## src/rtl/fetch_pkg.sv

```systemverilog
// fetch_pkg: shared types and constants for the instruction fetch stage.
// FSM state encoding, RISC-V branch opcode, canonical NOP and a helper that
// assembles and sign-extends the B-type immediate.
package fetch_pkg;

  typedef enum logic [1:0] {
    ISSUE = 2'd0,
    WAIT  = 2'd1,
    HOLD  = 2'd2,
    DRAIN = 2'd3
  } fetch_state_e;

  localparam logic [6:0]  OPC_BRANCH = 7'b1100011;
  localparam logic [31:0] NOP        = 32'h0000_0013;

  // B-immediate: 12 encoded bits plus an implicit zero LSB
  localparam int BIMM_FIELD_W = 12;
  localparam int BIMM_W       = BIMM_FIELD_W + 1;

  // fields = {instr[31], instr[7], instr[30:25], instr[11:8]}
  function automatic logic [31:0] bimm_sext(input logic [BIMM_FIELD_W-1:0] fields);
    logic [BIMM_W-1:0] imm;
    imm = {fields, 1'b0};
    return {{(32-BIMM_W){imm[BIMM_W-1]}}, imm};
  endfunction

endpackage

```

## src/rtl/bimm_predict.sv

```systemverilog
// bimm_predict: static backward-taken predictor for conditional branches.
// Purely combinational; only instantiated when FETCH_BRANCH_PREDICT_EN is set.
module bimm_predict
  import fetch_pkg::*;
(
  input  logic [31:0] instruction,
  input  logic [31:0] pc,
  output logic        pred_taken,
  output logic [31:0] pred_target
);

  logic [BIMM_FIELD_W-1:0] imm_fields;
  logic                    unused_bits;

  assign imm_fields = {instruction[31], instruction[7], instruction[30:25], instruction[11:8]};

  // A conditional branch with a negative offset (sign bit set) is assumed to close a loop
  assign pred_taken  = (instruction[6:0] == OPC_BRANCH) && instruction[31];
  assign pred_target = pc + bimm_sext(imm_fields);

  // register and funct3 fields play no part in the prediction
  assign unused_bits = ^instruction[24:12];

endmodule

```

## src/rtl/instr_fetch.sv

```systemverilog
// instr_fetch: PC holder and single-outstanding instruction fetcher.
// Issues one word read at a time, presents the fetched word to decode over
// valid/ready, and restarts at redirect_pc, discarding any stale response.
// Optional feature macro: FETCH_BRANCH_PREDICT_EN (static backward-taken
// branch prediction through bimm_predict); undefined means pc+4 always.
module instr_fetch
  import fetch_pkg::*;
#(
  parameter logic [31:0] RESET_PC = 32'h0000_0000
) (
  input  logic        clk,
  input  logic        reset,
  output logic        imem_req,
  output logic [31:0] imem_addr,
  input  logic        imem_rvalid,
  input  logic [31:0] imem_rdata,
  output logic        inst_valid,
  input  logic        inst_ready,
  output logic [31:0] instruction,
  output logic [31:0] inst_pc,
  output logic        pred_taken,
  input  logic        redirect,
  input  logic [31:0] redirect_pc
);

  fetch_state_e state_q, state_d;
  logic [31:0]  pc_q, pc_d;
  logic         req_q, req_d;
  logic [31:0]  addr_q, addr_d;
  logic         valid_q, valid_d;
  logic [31:0]  instr_q, instr_d;
  logic [31:0]  ipc_q, ipc_d;
  logic         pred_q, pred_d;

  logic [31:0]  seq_pc;
  logic [31:0]  redir_pc;
  logic         cap_pred;
  logic [31:0]  cap_next_pc;

  assign seq_pc   = pc_q + 32'd4;
  assign redir_pc = redirect_pc & ~32'd3;

`ifdef FETCH_BRANCH_PREDICT_EN
  logic        bp_taken;
  logic [31:0] bp_target;

  bimm_predict u_bimm_predict (
    .instruction (imem_rdata),
    .pc          (pc_q),
    .pred_taken  (bp_taken),
    .pred_target (bp_target)
  );

  assign cap_pred    = bp_taken;
  assign cap_next_pc = bp_taken ? bp_target : seq_pc;
`else
  assign cap_pred    = 1'b0;
  assign cap_next_pc = seq_pc;
`endif

  // Next-state and next-output logic; redirect overrides everything else
  always_comb begin
    state_d = state_q;
    pc_d    = pc_q;
    req_d   = 1'b0;
    addr_d  = addr_q;
    valid_d = valid_q;
    instr_d = instr_q;
    ipc_d   = ipc_q;
    pred_d  = pred_q;

    unique case (state_q)
      ISSUE: begin
        // req_q low here only in the first cycle after reset: nothing went out yet
        if (redirect) begin
          pc_d    = redir_pc;
          valid_d = 1'b0;
          state_d = req_q ? DRAIN : ISSUE;
        end else if (req_q) begin
          state_d = WAIT;
        end
      end
      WAIT: begin
        if (redirect) begin
          pc_d    = redir_pc;
          valid_d = 1'b0;
          // a response arriving alongside the redirect is dropped on the spot
          state_d = imem_rvalid ? ISSUE : DRAIN;
        end else if (imem_rvalid) begin
          instr_d = imem_rdata;
          ipc_d   = pc_q;
          pred_d  = cap_pred;
          valid_d = 1'b1;
          pc_d    = cap_next_pc;
          state_d = HOLD;
        end
      end
      HOLD: begin
        if (redirect) begin
          pc_d    = redir_pc;
          valid_d = 1'b0;
          state_d = ISSUE;
        end else if (inst_ready) begin
          valid_d = 1'b0;
          state_d = ISSUE;
        end
      end
      DRAIN: begin
        if (redirect) begin
          pc_d    = redir_pc;
          valid_d = 1'b0;
        end
        if (imem_rvalid) begin
          state_d = ISSUE;
        end
      end
      default: begin
        state_d = ISSUE;
      end
    endcase

    // the request strobe is registered from the state being entered
    if (state_d == ISSUE) begin
      req_d  = 1'b1;
      addr_d = pc_d;
    end
  end

  // State and output registers
  always_ff @(posedge clk) begin
    if (reset) begin
      state_q <= ISSUE;
      pc_q    <= RESET_PC;
      req_q   <= 1'b0;
      addr_q  <= 32'd0;
      valid_q <= 1'b0;
      instr_q <= 32'd0;
      ipc_q   <= 32'd0;
      pred_q  <= 1'b0;
    end else begin
      state_q <= state_d;
      pc_q    <= pc_d;
      req_q   <= req_d;
      addr_q  <= addr_d;
      valid_q <= valid_d;
      instr_q <= instr_d;
      ipc_q   <= ipc_d;
      pred_q  <= pred_d;
    end
  end

  assign imem_req    = req_q;
  assign imem_addr   = addr_q;
  assign inst_valid  = valid_q;
  assign instruction = instr_q;
  assign inst_pc     = ipc_q;
  assign pred_taken  = pred_q;

endmodule

```

## config.mk

```make
export PLATFORM = ihp-sg13g2
export DESIGN_NAME = instr_fetch
export DESIGN_NICKNAME = d
export VERILOG_FILES = /design/src/rtl/fetch_pkg.sv /design/src/rtl/bimm_predict.sv /design/src/rtl/instr_fetch.sv
export SDC_FILE = /design/constraint.sdc
export NUM_CORES = 1
export LEC_CHECK = 0
export ABC_AREA = 1
export BUFFER_PORTS_ARGS = -buffer_cell sg13g2_buf_2
export CAP_MARGIN = 20
export CELL_PAD_IN_SITES_DETAIL_PLACEMENT = 0
export CELL_PAD_IN_SITES_GLOBAL_PLACEMENT = 2
export CORE_MARGIN = 30
export CORE_UTILIZATION = 35
export CTS_BUF_LIST = sg13g2_buf_4 sg13g2_buf_8 sg13g2_buf_16
export CTS_CLUSTER_DIAMETER = 120
export DETAILED_ROUTE_END_ITERATION = 8
export HOLD_SLACK_MARGIN = 0.15
export PLACE_DENSITY_LB_ADDON = 0.1
export SYNTH_ARGS = -nofsm -noshare
export SYNTH_HDL_FRONTEND = slang
export SYNTH_HIERARCHICAL = 1
export SYNTH_SLANG_ARGS = --single-unit
```

## constraint.sdc

```tcl
create_clock -name clk -period 1.9 [get_ports clk]
set_clock_uncertainty 0.2 [all_clocks]
set_input_delay 0.38 -clock clk [delete_from_list [all_inputs] [get_ports clk]]
set_output_delay 0.38 -clock clk [all_outputs]
set_load 0.05 [all_outputs]
```

# Yosys cells after proc, flatten, opt, wreduce, memory -nomap -nowiden

Cells that the tools add are included.

Add/subtract/negate cells: 1
Equality and inequality tests: 6
Mux-type cells: 21
Bitwise gates (word level): 1
Reduce and logical (&&, ||, !) cells: 6

Operators with widths:

| operator              | count |
|---|---|
| $mux 32               | 3 |
| $pmux 32 s2           | 1 |
| $add 32x3->32 const B | 1 |
| $mux 2                | 9 |
| $pmux 2 s4            | 1 |
| $mux 1                | 6 |
| $ne 3x3->1 const B    | 2 |
| $reduce_and 3->1      | 2 |
| $eq 2x2->1 const B    | 2 |
| $logic_not 2->1       | 2 |
| $pmux 1 s3            | 1 |
| $reduce_or 3->1       | 1 |
| $eq 2x1->1 const B    | 1 |
| $ne 2x1->1 const B    | 1 |
| $reduce_or 2->1       | 1 |
| $not 1->1             | 1 |

Flip-flop bits (word level): 132
Input port bits: 69
Word-level logic and storage cells: 42

# Logic depth before layout (Yosys ltp)

Gate-level depths: netlist (run 1).

Depth in word-level cells: 5
Mapped depth: 13
Mapped depth without buffers: 13

# Worst setup path before layout (run 1)

Ideal clock, no wire load.

Path kind: in2reg
Start: in imem_rvalid
End: reg addr_q[26], in the netlist imem_addr[26]
Library setup time: 126 ps
Data arrival time: 1269 ps
Data required time: 1574 ps
Slack: 305 ps
Stages: 9
Cells stage by stage: buf_2 nand3_1 nor2_1 nand3_1 nor3_2 nand2_2 xnor2_1 o21ai_1 a21oi_1

Word-level cells in the longest chain between the ends: 4
Elaborated cells between the ends (all ways): 9
Those cells by class: mux (8); reduce/logical (1)

RTL lines:

| item                      | line                                 | RTL |
|---|---|---|
| from (decl)               | instr_fetch.sv:15                    | `input logic imem_rvalid,` |
| $mux 2 (on tied branches) | instr_fetch.sv:89, instr_fetch.sv:88 |  |
| $mux 2                    | instr_fetch.sv:84                    | `if (redirect) begin` |
| $pmux 2 s4                | instr_fetch.sv:72                    | `unique case (state_q)` |
| $logic_not 2->1           | instr_fetch.sv:123                   | `if (state_d == ISSUE) begin` |
| to (signal assigned)      | instr_fetch.sv:144                   | `addr_q <= addr_d;` |
| to (decl)                 | instr_fetch.sv:29                    | `logic [31:0] addr_q, addr_d;` |

Parallel ways exist; a longest one is shown, timed or not.
A chain may end at the register's enable or synchronous reset.

# Final worst setup path (run 1)

Start: reg state_q[0]
End: reg pc_q[15]

Word-level cells in the longest chain between the ends: 3
Elaborated cells between the ends (all ways): 6
Those cells by class: eq/ne (3); mux (1); reduce/logical (2)

RTL lines:

| item                                                 | line               | RTL |
|---|---|---|
| from (decl)                                          | instr_fetch.sv:26  | `fetch_state_e state_q, state_d;` |
| from (signal assigned)                               | instr_fetch.sv:141 | `state_q <= state_d;` |
| $eq 2x2->1 / $logic_not 2->1 (equally long branches) | instr_fetch.sv:72  |  |
| $reduce_or 3->1 (no source line)                     | -                  |  |
| $pmux 32 s2 *                                        | instr_fetch.sv:72  |  |
| to (signal assigned)                                 | instr_fetch.sv:142 | `pc_q <= pc_d;` |
| to (decl)                                            | instr_fetch.sv:27  | `logic [31:0] pc_q, pc_d;` |

Mark *: on every way between the ends. The rest lies on a longest branch, timed or not.

==> reports/metrics.cfg, run 1 <==
[power]
ir_worst_vdd_mv = 6.71
power.switching_mw = 2.24
power_leakage_nw = 1010
internal_power_mw = 7.48
clkPwrFrac_pct = 36.3
p_total_mw = 9.71
seqPwrFrac_pct = 44.4
combPwrFrac_pct = 19.3
swShare_pct = 23.0
power.density_nw_per_um2 = 537

[setup_path]
cp.depth = 11
crit_buf_inv = 4
end_kind = register
ff2ff_path_depth = 11
critical-path-top-delay-family = simple AND/OR/NAND/NOR gates
cp.required_ns = 1.95
slowest_delay_ns = 0.38
cp_cell_sequence = inv_2 > nor2_2 > buf_8 > inv_4 > nor2_2 > nand3_1 > nor3_2 > nand2b_1 > nand3_1 > a21oi_1 > dlygate4sd3_1
crit_path_start = state_q[0]
rr_startpoint = state_q[0]
crit_type = reg2reg
path_max_fanout = 5
startpoint_type = register
cp_slowest_cell = dlygate4sd3_1
arrival_ns = 1.84

[cts]
cts_root_buffer = buf_8
insertion_delay_ns = 0.37
htreeDepth = 5
cts_sinks = 132
clk_pin_slew_ns = 0.02
cts_buffers = 49
cts.path.max_buffers = 3
cts_tree = built

[grt]
grt_pass1_vias = 6792
overflow = 0
grtUsageTotal_pct = 7.17
grt_max_degree = 17
grt_first_pass_wirelength_microns = 46800
antenna_found_initial = 0

[yosys]
netlist_top_cells_area = dfrbpq_1, o21ai_1, a21oi_1
netlist_instances = 715
ys_top_cells_by_count = dfrbpq_1, o21ai_1, a21oi_1
synthXorXnorAreaFrac_pct = 1.65
synth_compound_area_share_pct = 18.7
yosys-mux-area-fraction_pct = 0
ys_seq_elements = 132
avgSynthCellArea_sq_um = 16.0
synth.top_cell.area_share_pct = 56.7
synth_cell_type_count = 27
yosys.area_share.simple_pct = 14.2
ys_seq_area_share_pct = 56.7
synthFlopType = dfrbpq_1
synth_comb_area_leader = compound AO/OA/AOI/OAI gates
syn_area_sq_um = 11400
yosys_warnings = 3
yosysMostFrequentCell = dfrbpq_1
synth.largest_area_cell = dfrbpq_1

[route]
drt_iter0_drc = 250
vias = 6306
drc = 0
ant_nets = 0
dr.pass1.iters = 4
vias_per_cell = 5.04
wire_per_inst_microns = 24.9
wirelength_microns = 31200

[min_path]
hp-start = pc_q[0]
holdCritPathClass = reg2reg
hold_path_depth = 2

[sta]
setup_ws_ns = 0.107
rsz0062_at_grt = false
setup_violations = 0
finalCriticalPeriod_ns = 1.79
tightest_slew_ns = 0.238
finalHoldViolCount = 0
post-route-period-util_pct = 94.4
fmax_mhz = 558
drv_fanout = 1
whs_ns = 0.136
slew_headroom_pct = 90.5
drv_slew = 0
finalSetupTns_ns = 0

[layout]
layout.nets = 1318
area_delta_synth_final_pct = 58.6
finalNonFillerCells = 1251
finalInstanceArea_sq_um = 18100
fin_util_pct = 56.6
drive_gt1_share_pct = 20.6
diodes = 0

[floorplanning]
die_h_microns = 241
die_w_microns = 241
core-area_sq_um = 32000
fp-row-count = 47
start_util_pct = 35.7
ios = 168
num_tap_cells = 0
design.die.area_sq_um = 57900

[placed_design]
dpl.cell_count = 1045
portBuffers = 164
dpl-instance-area_sq_um = 14100
dp_slack_ns = 0.0899
globalplace.congestion = 0.568
dp_hpwl_microns = 23900

[job]
maxCapViolCount = 0

[outcome]
status = complete, but fails checks
violations = fanout limit

==> area by class of cell <==
cell class / instances / area [sq um]
fill: 1754 / 13900
multi-input combinational: 437 / 3960
sequential: 132 / 6470
clock inverter: 4 / 21.8
clock buffer: 49 / 1500
inverter: 98 / 550
tie: 133 / 965
timing repair buffer: 398 / 4630
==> layer usage <==
layer / vias up / wire, microns / global-route usage [%]
Metal5: - / 0 / 0
Metal2: 2819 / 14500 / 15.3
Metal3: 79 / 16200 / 13.4
Metal4: 0 / 486 / 0.0375
Metal1: 3408 / - / -
==> what timing repair did <==
item	4_1_cts	5_1_grt
setup buffers	0	5
hold buffers	148	0
endpoints found under the hold margin	120	0
resized for setup	0	7
setup endpoints to repair	0	20
==> path summary, 6_finish.rpt <==
check | end | slack, ns
setup reg to reg | pc_q[15] | 0.11
hold / removal | pc_q[0] | 0.14
hold reg to reg | pc_q[0] | 0.14
setup / recovery | pc_q[15] | 0.11
==> state kept, by name (all words and copies together) (netlist names) <==
signal,count
imem_addr,32
inst_pc,32
instruction,32
pc_q,32
state_q,2
imem_req,1
inst_valid,1
==> cell families after synthesis <==
kind of cell           count (synthesis)
buffers and inverters                144
flip-flops                           132
other                                  2
AND/OR/NAND/NOR                      192
XOR/XNOR                              13
AO/OA/AOI/OAI                        232
==> worst reg2reg max path, delay by kind of cell (launching register included) <==
kind,cells,stage delay (ns)
flip-flops,1,0.19
AO/OA/AOI/OAI,1,0.07
AND/OR/NAND/NOR,6,0.64
buffers and inverters,4,0.56
==> power groups by stage <==
stage / clock (mW) / sequential [mW] / combinational [mW]
floorplan: 0 / 4.80 / 0.533
global placement: 0 / 4.35 / 1.49
detailed placement: 0 / 4.36 / 1.51
CTS: 3.56 / 4.32 / 1.87
global route: 3.70 / 4.34 / 2.03
finish: 3.52 / 4.32 / 1.87
==> cell usage in the layout, fill, tap and decap left out, drive strengths merged <==
| cell | Yosys | final |
|---|---|---|
| buf | 46 | 299 |
| dlygate4sd3 | 0 | 148 |
| dfrbpq | 132 | 132 |
| tiehi | 1 | 132 |
| o21ai | 114 | 114 |
| inv | 98 | 102 |
| a21oi | 101 | 101 |
| nor2 | 71 | 71 |
| nand2 | 54 | 54 |
| nor3 | 20 | 20 |
| nand3 | 19 | 19 |
| a22oi | 16 | 16 |
| xnor2 | 13 | 13 |
| nor2b | 8 | 8 |
| nand2b | 8 | 8 |
| and2 | 5 | 5 |
| nand4 | 4 | 4 |
| nor4 | 3 | 3 |
| a221oi | 1 | 1 |
| tielo | 1 | 1 |
No activity file was read; power rests on OpenSTA's default activity.
==> inputs of run 2 (changes only) <==
CORE_UTILIZATION = 31   (was 35)
clock period = 1.6 ns   (was 1.9 ns; I/O delays follow)
==> reports/metrics.cfg, run 2 (synthesized netlist as in run 1, its figures left out) <==
[layout]
ff_latch_area_sq_um = 6470
finalInstanceArea_sq_um = 19100
area_delta_synth_final_pct = 67.7
multi_input_area_sq_um = 4160
layout_commonest_cell = buf_2
layout_common_cells = buf_2, dlygate4sd3_1, tiehi
finalNonFillerCells = 1337
n_fill_cell = 2119
layout.nets = 1404
drive_gt1_share_pct = 24.6
diodes = 0
fin_util_pct = 52.9

[route]
dr.pass1.iters = 4
drc = 0
wl_metal3_microns = 16600
vias_per_cell = 4.79
drt_iter0_drc = 234
metal2_length_microns = 15400
wirelength_microns = 32200
wire_per_inst_microns = 24.1
vias = 6402
ant_nets = 0
wl_metal4_microns = 230

[job]
maxCapViolCount = 0

[placed_design]
dpl.cell_count = 1113
dp_slack_ns = -0.0875
portBuffers = 164
globalplace.congestion = 0.563
dp_hpwl_microns = 24500
dpl-instance-area_sq_um = 14700

[outcome]
violations = fanout limit
status = complete, but fails checks

[power]
power.switching_mw = 2.71
clkPwrFrac_pct = 35.8
combPwrFrac_pct = 20.7
internal_power_mw = 9.04
power_leakage_nw = 1210
seqPwrFrac_pct = 43.5
power.density_nw_per_um2 = 614
ir_worst_vdd_mv = 10.4
swShare_pct = 23.1

[setup_path]
arrival_ns = 1.62
crit_top_cell = nand3_1
crit_type = reg2reg
slowest_delay_ns = 0.18
cp.required_ns = 1.65
end_kind = register
cp_cell_sequence = nand3_1 > nor2_2 > buf_1 > nand3_1 > buf_4 > nor3_2 > nand2_2 > xnor2_1 > o21ai_1 > a21oi_1
path_max_fanout = 4
startpoint_type = register
cp_slowest_cell = dfrbpq_1

[floorplanning]
die_h_microns = 252
die_w_microns = 252
num_tap_cells = 0
start_util_pct = 31.5
ios = 168
fp-row-count = 50
design.die.area_sq_um = 63400
core-area_sq_um = 36200

[sta]
rsz0062_at_grt = true
fmax_mhz = 636
drv_slew = 0
finalHoldViolCount = 0
finalSetupTns_ns = 0
setup_ws_ns = 0.0280
post-route-period-util_pct = 98.3
setup_violations = 0
tightest_slew_ns = 0.199
slew_headroom_pct = 92.0
drv_fanout = 1
finalCriticalPeriod_ns = 1.57

[cts]
cts_buffers = 49
cts_root_buffer = buf_8
cts_tree = built
clk_pin_slew_ns = 0.03
cts_sinks = 132
htreeDepth = 5
cts.path.max_buffers = 3
insertion_delay_ns = 0.37

[grt]
grtUsageTotal_pct = 6.75
grt_first_pass_wirelength_microns = 47600
grt_max_degree = 17
antenna_found_initial = 0
grt_pass1_vias = 7041
overflow = 0

[min_path]
holdCritPathClass = reg2reg

-- run 2: repair_timing --
action                                  CTS  global route
endpoints found under the setup margin    6            70
endpoints found under the hold margin   127             2
hold buffers                            155             2
gates resized for setup                   2            59
setup buffers                             1            15
pin swaps                                 3            29
-- run 2: power by group through the flow --
stage	clock network [mW]	logic, mW	registers [mW]
floorplan	0	0.633	5.70
global placement	0	1.94	5.17
detailed placement	0	1.94	5.17
CTS	4.26	2.42	5.11
global route	4.43	2.63	5.15
finish	4.20	2.43	5.12
-- run 2: worst max-delay path: cells and delay by family, from the launching register on --
family	cells	cell delay, ns
buffers and inverters	2	0.19
AO/OA/AOI/OAI	2	0.22
flip-flops	1	0.18
AND/OR/NAND/NOR	5	0.52
XOR/XNOR	1	0.13
-- run 2: path summary, 6_finish.rpt --
check,from,slack [ns],endpoint,cells past startpoint
max,pc_q[7],0.03,imem_addr[26],10
min,pc_q[0],0.13,pc_q[0],2
max reg2reg,pc_q[7],0.03,imem_addr[26],10
min reg2reg,pc_q[0],0.13,pc_q[0],2
-- run 2: area by class of cell --
cell class / instances / share of cell area (%)
Sequential cell: 132 / 33.8
Clock inverter: 4 / 0.114
Multi-Input combinational cell: 437 / 21.7
Clock buffer: 49 / 7.86
Tie cell: 133 / 5.04
Timing Repair Buffer: 484 / 28.6
Inverter: 98 / 2.88
-- run 2: through the flow --
step / hold WS, ns / power [mW]
after floorplan: 0.0633 / 6.34
after global placement: 0.0784 / 7.11
after detailed placement: 0.0828 / 7.11
after CTS: 0.150 / 11.8
after global routing: 0.162 / 12.2
final: 0.128 / 11.8
-- run 2: layer usage --
layer   track usage (%)  up-vias  part of all wire, %
Metal1                -     3581                    -
Metal2             14.7     2782                   48
Metal3             12.5       37                   51
Metal4                0        2                 0.71
Metal5                0        -                0.012
==> inputs of run 3 (changes only) <==
--- a/config.mk
+++ b/config.mk
@@ -8,5 +8,4 @@
 export ABC_AREA = 1
 export BUFFER_PORTS_ARGS = -buffer_cell sg13g2_buf_2
-export CAP_MARGIN = 20
 export CELL_PAD_IN_SITES_DETAIL_PLACEMENT = 0
 export CELL_PAD_IN_SITES_GLOBAL_PLACEMENT = 2
@@ -18,4 +17,5 @@
 export HOLD_SLACK_MARGIN = 0.15
 export PLACE_DENSITY_LB_ADDON = 0.1
+export RECOVER_POWER = 100
 export SYNTH_ARGS = -nofsm -noshare
 export SYNTH_HDL_FRONTEND = slang
==> constraint.sdc (replaced) <==
create_clock -name clk -period 1.6 [get_ports clk]
set_clock_uncertainty 0.2 [all_clocks]
set_input_delay 0.32 -clock clk [delete_from_list [all_inputs] [get_ports clk]]
set_output_delay 0.32 -clock clk [all_outputs]
set_load 0.02 [all_outputs]
==> reports/metrics.cfg, run 3 (synthesized netlist as in run 1, its figures left out) <==
[cts]
cts_tree = built
cts_buffers = 49
cts_sinks = 132
cts_root_buffer = buf_8
cts.path.max_buffers = 3
insertion_delay_ns = 0.37
htreeDepth = 5
clk_pin_slew_ns = 0.03

[sta]
tightest_slew_ns = 0.225
rsz0062_at_grt = true
slew_headroom_pct = 91.0
post-route-period-util_pct = 98.1
setup_violations = 0
drv_slew = 0
finalHoldViolCount = 0
drv_fanout = 1
finalCriticalPeriod_ns = 1.57
fmax_mhz = 637

[layout]
area_delta_synth_final_pct = 66.1
n_fill_cell = 2162
diodes = 0
drive_gt1_share_pct = 16.9
layout_commonest_cell = buf_1
layout_common_cells = buf_1, dlygate4sd3_1, tiehi
layout.nets = 1404
finalNonFillerCells = 1337
fin_util_pct = 52.4

[grt]
antenna_found_initial = 0
grt_max_degree = 17
grtUsageTotal_pct = 6.75
overflow = 0
grt_first_pass_wirelength_microns = 47600
grt_pass1_vias = 7041

[outcome]
status = complete, but fails checks
violations = fanout limit

[power]
combPwrFrac_pct = 17.6
ir_worst_vdd_mv = 10.4
internal_power_mw = 8.97
clkPwrFrac_pct = 37.1
p_total_mw = 11.3
swShare_pct = 20.7
power_leakage_nw = 1200
seqPwrFrac_pct = 45.2
power.switching_mw = 2.34
power.density_nw_per_um2 = 596

[floorplanning]
num_tap_cells = 0
ios = 168
start_util_pct = 31.5
core-area_sq_um = 36200
die_h_microns = 252
design.die.area_sq_um = 63400
die_w_microns = 252
fp-row-count = 50

[route]
drc = 0
drt_iter0_drc = 233
vias = 6385
ant_nets = 0
wire_per_inst_microns = 24.0
dr.pass1.iters = 4
wirelength_microns = 32100
vias_per_cell = 4.78

[placed_design]
globalplace.congestion = 0.563
portBuffers = 164
dp_hpwl_microns = 24500
dpl.cell_count = 1113

[setup_path]
path_max_fanout = 3
arrival_ns = 1.62
end_kind = register
startpoint_type = register
cp.required_ns = 1.65
crit_type = reg2reg

[min_path]
holdCritPathClass = reg2reg

[job]
maxCapViolCount = 0

-- run 3: changes by cell type in the layout (fill, tap and decap cells not counted) --
cell,previous run,this run
buf_2,191,88
buf_1,123,226
-- run 3: power groups by stage --
stage | Combinational [mW] | Clock, mW | Sequential (mW)
finish | 1.99 | 4.20 | 5.11
CTS | 2.05 | 4.26 | 5.11
global route | 2.20 | 4.43 | 5.14
global placement | 1.57 | 0 | 5.17
floorplan | 0.632 | 0 | 5.34
detailed placement | 1.57 | 0 | 5.17
-- run 3: timing repair --
item,CTS,global route
hold endpoints to repair,127,2
setup buffers,1,15
setup endpoints to repair,6,70
gates resized for setup,2,59
hold buffers,155,2
pin swaps,3,29
-- run 3: layer usage --
layer / GRT usage [%] / part of all wire [%] / up-vias / routed length [microns]
Metal5: 0 / 0 / - / 0
Metal2: 14.7 / 48 / 2770 / 15300
Metal1: - / - / 3583 / -
Metal3: 12.5 / 52 / 32 / 16500
Metal4: 0 / 0.82 / 0 / 262
-- run 3: path summary, 6_finish.rpt --
kind                            startpoint            end  slack (ns)  cells after the start
worst max-delay path               pc_q[7]  imem_addr[17]        0.03                     12
worst min-delay path               pc_q[0]        pc_q[0]        0.13                      2
worst max register to register     pc_q[7]  imem_addr[17]        0.03                     12
worst min register to register     pc_q[0]        pc_q[0]        0.13                      2
-- run 3: cell type report --
type	instances	area, sq um	share of cell area [%]
clock buffers	49	1500	7.94
tie cells	133	965	5.09
clock inverters	4	21.8	0.115
flip-flops and latches	132	6470	34.1
repair buffers	484	5280	27.9
multi-input cells	437	4160	21.9
inverters	98	552	2.91
-- run 3: stage by stage --
| stage | setup TNS, ns | area (sq um) | hold slack, ns | setup WS [ns] |
|---|---|---|---|---|
| floorplan | 0 | 12400 | 0.0633 | 0.0645 |
| global placement | -1.22 | 14700 | 0.0784 | -0.0838 |
| detailed placement | -1.59 | 14700 | 0.0828 | -0.0875 |
| CTS | 0 | 18800 | 0.150 | 0.00276 |
| global route | -1.02 | 18900 | 0.162 | -0.0829 |
| finish | 0 | 18900 | 0.132 | 0.0307 |
-- run 3: worst max-delay path: stages, from the launching register on --
cell	delay [ns]
dfrbpq_1	0.18
nand3_1	0.16
nor2_2	0.10
buf_2	0.11
nand3_1	0.14
nor3_2	0.13
buf_2	0.12
nand3_1	0.09
nand2_2	0.06
nand2_2	0.06
nand2_2	0.04
nor2_2	0.03
nor2_2	0.04
